<file path="config.mk">
export PLATFORM = ihp-sg13g2
export DESIGN_NAME = fft_sdf_stage
export DESIGN_NICKNAME = d
export VERILOG_FILES = /design/src/rtl/fft_pkg.sv /design/src/rtl/fft_cmul.sv /design/src/rtl/fft_sdf_stage.sv
export SDC_FILE = /design/constraint.sdc
export NUM_CORES = 2
export LEC_CHECK = 0
export BUFFER_PORTS_ARGS = -buffer_cell sg13g2_buf_2
export CORE_UTILIZATION = 35
export DETAILED_ROUTE_END_ITERATION = 7
export GPL_TIMING_DRIVEN = 1
export MAX_ROUTING_LAYER = Metal4
export PLACE_DENSITY = 0.45
export SLEW_MARGIN = 25
export SYNTH_ARGS = -nofsm -noshare
export SYNTH_HDL_FRONTEND = slang
export SYNTH_SLANG_ARGS = --single-unit
export TNS_END_PERCENT = 100
</file>
<file path="constraint.sdc">
create_clock -name clk -period 9.68 [get_ports clk]
set_input_delay 2.42 -clock clk [delete_from_list [all_inputs] [get_ports clk]]
set_output_delay 2.42 -clock clk [all_outputs]
set_load 0.01 [all_outputs]
</file>
<file path="src/rtl/fft_pkg.sv">
// Shared types and elaboration-time helpers for the streaming SDF FFT stages.
// Twiddles are built from fixed-point Taylor series so no real math is needed.
package fft_pkg;

  // Wide container for butterfly intermediates; stages support WIDTH up to 31.
  localparam int CPLX_MAX_W = 32;

  typedef struct packed {
    logic signed [CPLX_MAX_W-1:0] re;
    logic signed [CPLX_MAX_W-1:0] im;
  } cplx_t;

  localparam longint Q_ONE = 64'sd1073741824;  // 1.0 in Q30
  localparam longint PI_Q  = 64'sd3373259426;  // pi in Q30

  function automatic logic signed [63:0] sat(input logic signed [63:0] v, input int w);
    logic signed [63:0] hi;
    logic signed [63:0] lo;
    hi = (64'sd1 <<< (w - 1)) - 64'sd1;
    lo = -(64'sd1 <<< (w - 1));
    if (v > hi) return hi;
    if (v < lo) return lo;
    return v;
  endfunction

  // sin or cos of x (Q30, 0..pi/2); intermediates stay below 2^63 in that range
  function automatic longint taylor_q(input longint x, input bit do_sin);
    longint x2;
    longint term;
    longint acc;
    longint d;
    x2   = (x * x) >>> 30;
    term = do_sin ? x : Q_ONE;
    acc  = term;
    for (int n = 1; n <= 12; n++) begin
      d    = do_sin ? longint'((2 * n) * (2 * n + 1)) : longint'((2 * n - 1) * (2 * n));
      term = -((term * x2) >>> 30) / d;
      acc  = acc + term;
    end
    return acc;
  endfunction

  // Exponent k must lie in 0..N/2-1, which every SDF stage guarantees.
  function automatic longint tw_comp(input int k, input int log2n, input bit do_sin);
    longint n;
    longint e;
    longint v;
    bit     neg;
    n   = longint'(1) << log2n;
    e   = longint'(k) % n;
    neg = 1'b0;
    if (4 * e > n) begin
      e   = n / 2 - e;
      neg = !do_sin;
    end
    v = taylor_q((2 * PI_Q * e) / n, do_sin);
    return neg ? -v : v;
  endfunction

  function automatic int tw_quant(input longint v, input int tw_width);
    longint mag;
    longint r;
    longint lim;
    mag = (v < 0) ? -v : v;
    lim = (longint'(1) << (tw_width - 1)) - 1;
    r   = ((mag << (tw_width - 1)) + (longint'(1) << 29)) >>> 30;
    if (r > lim) r = lim;
    return int'((v < 0) ? -r : r);
  endfunction

  // W^k = cos(2*pi*k/N) - j*sin(2*pi*k/N), Q1.(tw_width-1)
  function automatic int tw_re(input int k, input int log2n, input int tw_width);
    return tw_quant(tw_comp(k, log2n, 1'b0), tw_width);
  endfunction

  function automatic int tw_im(input int k, input int log2n, input int tw_width);
    return -tw_quant(tw_comp(k, log2n, 1'b1), tw_width);
  endfunction

endpackage

</file>
<file path="src/rtl/fft_cmul.sv">
// Combinational complex multiply by a Q1.(TW_WIDTH-1) twiddle with
// round-half-up, arithmetic rescale and saturation back to WIDTH.
module fft_cmul
  import fft_pkg::*;
#(
  parameter int WIDTH    = 16,
  parameter int TW_WIDTH = 16
) (
  input  logic signed [WIDTH-1:0]    a_re,
  input  logic signed [WIDTH-1:0]    a_im,
  input  logic signed [TW_WIDTH-1:0] w_re,
  input  logic signed [TW_WIDTH-1:0] w_im,
  output logic signed [WIDTH-1:0]    p_re,
  output logic signed [WIDTH-1:0]    p_im
);

  // Two guard bits cover the product sum and the rounding constant.
  localparam int PW = WIDTH + TW_WIDTH + 2;
  localparam logic signed [PW-1:0] RND = PW'(1) <<< (TW_WIDTH - 2);

  logic signed [PW-1:0] ar, ai, wr, wi;
  logic signed [PW-1:0] acc_re, acc_im;
  logic signed [PW-1:0] sh_re, sh_im;

  always_comb begin
    ar     = PW'(a_re);
    ai     = PW'(a_im);
    wr     = PW'(w_re);
    wi     = PW'(w_im);
    acc_re = ar * wr - ai * wi + RND;
    acc_im = ar * wi + ai * wr + RND;
    sh_re  = acc_re >>> (TW_WIDTH - 1);
    sh_im  = acc_im >>> (TW_WIDTH - 1);
    p_re   = WIDTH'(sat(64'(sh_re), WIDTH));
    p_im   = WIDTH'(sat(64'(sh_im), WIDTH));
  end

endmodule

</file>
<file path="src/rtl/fft_sdf_stage.sv">
// One radix-2 DIF single-path delay-feedback stage. Chain LOG2N of these with
// STAGE = 0..LOG2N-1 for a full streaming N-point FFT.
module fft_sdf_stage
  import fft_pkg::*;
#(
  parameter int WIDTH    = 16,
  parameter int LOG2N    = 3,
  parameter int STAGE    = 0,
  parameter int TW_WIDTH = 16,
  parameter int SCALE    = 1
) (
  input  logic                    clk,
  input  logic                    rst,
  input  logic                    in_valid,
  input  logic                    in_sync,
  input  logic signed [WIDTH-1:0] in_re,
  input  logic signed [WIDTH-1:0] in_im,
  output logic                    out_valid,
  output logic                    out_sync,
  output logic signed [WIDTH-1:0] out_re,
  output logic signed [WIDTH-1:0] out_im
);

  localparam int D     = 2 ** (LOG2N - 1 - STAGE);
  localparam int CW    = LOG2N - STAGE;
  localparam int AW    = (CW > 1) ? CW - 1 : 1;
  localparam int DEPTH = 2 ** AW;

  logic [CW-1:0]           cnt_reg, cnt_eff;
  logic                    primed_reg, armed_reg;
  logic                    phase_b, emit;
  logic [AW-1:0]           k;
  logic [2*WIDTH-1:0]      dly_mem [DEPTH];
  logic signed [TW_WIDTH-1:0] tw_re_rom [DEPTH];
  logic signed [TW_WIDTH-1:0] tw_im_rom [DEPTH];
  logic signed [WIDTH-1:0] head_re, head_im, rot_re, rot_im;
  logic signed [WIDTH-1:0] sum_re, sum_im, diff_re, diff_im;
  logic signed [WIDTH-1:0] res_re, res_im;
  cplx_t                   head_x, in_x, bf_sum, bf_diff;

  // Twiddle table is fully resolved at elaboration; stage exponent is k*2^STAGE.
  generate
    for (genvar gi = 0; gi < DEPTH; gi++) begin : g_tw
      localparam int E   = (gi % D) * (2 ** STAGE);
      localparam int TRE = tw_re(E, LOG2N, TW_WIDTH);
      localparam int TIM = tw_im(E, LOG2N, TW_WIDTH);
      assign tw_re_rom[gi] = TW_WIDTH'(TRE);
      assign tw_im_rom[gi] = TW_WIDTH'(TIM);
    end
  endgenerate

  function automatic logic signed [WIDTH-1:0] bf_scale(input logic signed [CPLX_MAX_W-1:0] v);
    if (SCALE != 0) return WIDTH'(v >>> 1);
    return WIDTH'(sat(64'(v), WIDTH));
  endfunction

  fft_cmul #(
    .WIDTH    (WIDTH),
    .TW_WIDTH (TW_WIDTH)
  ) u_cmul (
    .a_re (head_re),
    .a_im (head_im),
    .w_re (tw_re_rom[k]),
    .w_im (tw_im_rom[k]),
    .p_re (rot_re),
    .p_im (rot_im)
  );

  // A sync sample is treated as count 0 regardless of where the counter was.
  always_comb begin
    cnt_eff            = in_sync ? '0 : cnt_reg;
    phase_b            = cnt_eff[CW-1];
    k                  = AW'(cnt_eff & CW'(D - 1));
    {head_re, head_im} = dly_mem[k];
    head_x.re          = CPLX_MAX_W'(head_re);
    head_x.im          = CPLX_MAX_W'(head_im);
    in_x.re            = CPLX_MAX_W'(in_re);
    in_x.im            = CPLX_MAX_W'(in_im);
    bf_sum.re          = head_x.re + in_x.re;
    bf_sum.im          = head_x.im + in_x.im;
    bf_diff.re         = head_x.re - in_x.re;
    bf_diff.im         = head_x.im - in_x.im;
    sum_re             = bf_scale(bf_sum.re);
    sum_im             = bf_scale(bf_sum.im);
    diff_re            = bf_scale(bf_diff.re);
    diff_im            = bf_scale(bf_diff.im);
    res_re             = phase_b ? sum_re : ((k == '0) ? head_re : rot_re);
    res_im             = phase_b ? sum_im : ((k == '0) ? head_im : rot_im);
    emit               = !in_sync && (primed_reg || (phase_b && armed_reg));
  end

  // Head and tail share address k: an entry written now is read D advances later.
  always_ff @(posedge clk) begin
    if (in_valid) begin
      dly_mem[k] <= phase_b ? {diff_re, diff_im} : {in_re, in_im};
    end
  end

  always_ff @(posedge clk or posedge rst) begin
    if (rst) begin
      cnt_reg    <= '0;
      primed_reg <= 1'b0;
      armed_reg  <= 1'b0;
      out_valid  <= 1'b0;
      out_sync   <= 1'b0;
      out_re     <= '0;
      out_im     <= '0;
    end else begin
      out_valid <= 1'b0;
      out_sync  <= 1'b0;
      if (in_valid) begin
        cnt_reg <= cnt_eff + CW'(1);
        if (in_sync) begin
          armed_reg  <= 1'b1;
          primed_reg <= 1'b0;
        end else if (phase_b && armed_reg) begin
          primed_reg <= 1'b1;
        end
        if (emit) begin
          out_valid <= 1'b1;
          out_sync  <= phase_b && (cnt_eff == CW'(D));
          out_re    <= res_re;
          out_im    <= res_im;
        end
      end
    end
  end

endmodule
</file>
==> results.yml <==
worst_hold_path:
  hp-class: "register to register"
worst_setup_path:
  critPathMaxFanout: 8
  cp_slowest_cell: "a22oi_1"
  start_kind: "input pin"
  critPathKind: "input pin to register"
  max_stage_delay_ps: 320
  critical_path_arrival_ps: 9360
  critPathMostFrequentCell: "o21ai_1"
  worstSetupEndpointType: "register"
  crit_required_ps: 9840
finish:
  n_antenna_cell: 0
  largest-register: "dly_mem"
  seq_area_mm2: 0.00818
  largest_reg_flops: 128
  utilization_pct: 33.3
  fin_cells: 9950
  multi_input_area_mm2: 0.0877
  area.growth.synth_to_final_pct: -5.48
  nFillCells: 22500
  nNetsFinal: 9981
  top_regs: "dly_mem (128), out_im (16), out_re (16)"
  drive_gt1_share_pct: 2.39
logic_synthesis:
  yosys_warnings: 1
  syn-mean-instance-area_um2: 10.6
  synth_largest_area_cell: "xnor2_1"
  synth_top_area_share_pct: 13.1
  yosys-top-cells-count: "1189 x buf_1, 1135 x o21ai_1, 1026 x nand2_1, 1024 x xnor2_1, 866 x nor2_1"
  synth_cell_type_count: 41
  ys_seq_area_share_pct: 7.21
  ys_seq_elements: 167
  synth_area_mm2: 0.114
  synth_top_cells_by_area: "xnor2_1 13%, o21ai_1 9.1%, buf_1 7.6%"
  synth_most_common_cell: "buf_1"
  synth_cells: 10700
  synth_ff_type: "dfrbpq_1"
outcome:
  violations: "max-fanout violations"
  run_status: "complete, but fails checks"
drt:
  vias: 72200
  wire_per_inst_um: 36.5
  viasPerCell: 7.26
  drt-total-wl_um: 363000
  drt-pass1-iter-count: 5
  drc: 0
  ant_nets: 0
  drt-initial-drc-count: 6148
clock_network:
  cts_tree: "built"
  clockRootBuffer: "buf_16"
  clock_latency_ps: 330
  holdBufCountCts: 0
  clock_sinks: 167
  clk_path_buf_depth: 3
  path_clk_slew_ps: 30
  numCtsBuffers: 49
  cts-htree-levels: 5
floorplan:
  n_tap_cell: 0
  core_mm2: 0.323
  die_height_um: 605
  io_pins: 70
  start_util_pct: 35.2
  die_w_um: 605
  rows: 150
  die_area_mm2: 0.365
sta:
  hold_viol: 0
  holdWs_ps: 288
  fmax_mhz: 109
  drv_fanout: 1
  fin_crit_sh_pct: 95.1
  skew_ps: 19.2
  fin_tns_setup_ps: 0
  finalCriticalPeriod_ps: 9200
  slew_headroom_pct: 71.0
  final_max_slew_viol_count: 0
  worst_pin_slew_ps: 726
  setup_viol: 0
placed_design:
  port_buffers: 69
  place_congestion: 0.689
  hpwl_um: 312000
  dp.cells: 9817
global_route:
  grt_usage_pct: 16.9
  grt_pass1_wl_um: 519000
  antenna_found_initial: 4
  grt_pass1_vias: 67100
  gr-total-overflow: 0
  grt_max_degree: 17
flow_run:
  drv_cap: 0
repair_timing:
item | 4_1_cts | 5_1_grt
setup buffers | 0 | 77
hold endpoints to repair | 0 | 0
endpoints found under the setup margin | 0 | 31
gates resized for setup | 0 | 13
worst paths after layout:
path	from	end	slack (ps)	depth (start not counted)
min in group asynchronous	rst	out_valid	2480	2
hold reg to reg	dly_mem[2][3]	dly_mem[2][3]	290	2
hold / removal	dly_mem[2][3]	dly_mem[2][3]	290	2
setup / recovery	in_sync	out_im[9]	480	39
max in group asynchronous	rst	out_re[13]	6280	5
setup reg to reg	cnt_reg[0]	out_im[9]	2060	41
cell usage in the layout, fill, tap and decap left out, types with 168 or more instances in the layout:
cell and instances:
a21o_1 343, and2_1 289, nand2b_1 201, buf_1 746
a22oi_1 272, xnor2_1 1024, xor2_1 302, or2_1 168
a221oi_1 372, a21oi_1 854, o21ai_1 1135, nand2_1 1024
nor2_1 862, inv_1 262, nand3_1 406, nor3_1 264
critical path: cells and delay by family:
family                 cells  cell delay [ps]
XOR/XNOR                   6             1390
AO/OA/AOI/OAI             15             2480
AND/OR/NAND/NOR           11             1890
buffers and inverters      7             1160
logic make-up after synthesis:
family | count (synthesis) | share of synthesized area [%]
buffers and inverters | 2080 | 15.6
AO/OA/AOI/OAI | 2984 | 27.2
flip-flops | 167 | 7.21
multiplexers | 146 | 2.33
AND/OR/NAND/NOR | 3990 | 30.7
XOR/XNOR | 1326 | 17.0
other | 1 | 0.00639
per-stage QoR:
stage / setup WS, ps / cell area, um^2
2_1_floorplan: 1750 / 114000
3_3_place_gp: 45.2 / 104000
3_5_place_dp: -26.3 / 104000
4_1_cts: 279 / 107000
5_1_grt: -47.7 / 107000
6_report: 478 / 107000
final cells by class:
cell class | count | area share [%]
Clock inverter | 7 | 0.0355
Sequential cell | 167 | 7.62
Timing Repair Buffer | 892 | 6.38
Inverter | 261 | 1.33
Multi-Input combinational cell | 8446 | 81.7
Clock buffer | 49 | 2.07
Tie cell | 128 | 0.866
routing by layer:
layer / vias to the layer above / wire length, um / track usage (%)
Metal5: - / 0 / -
Metal4: 0 / 26300 / 0.751
Metal3: 3199 / 164000 / 20.2
Metal2: 34600 / 173000 / 28.9
Metal1: 34500 / - / -
Power is left out: the tool's default activity adds up to more than one toggle a clock period on the data nets, which glitch-free logic cannot reach.
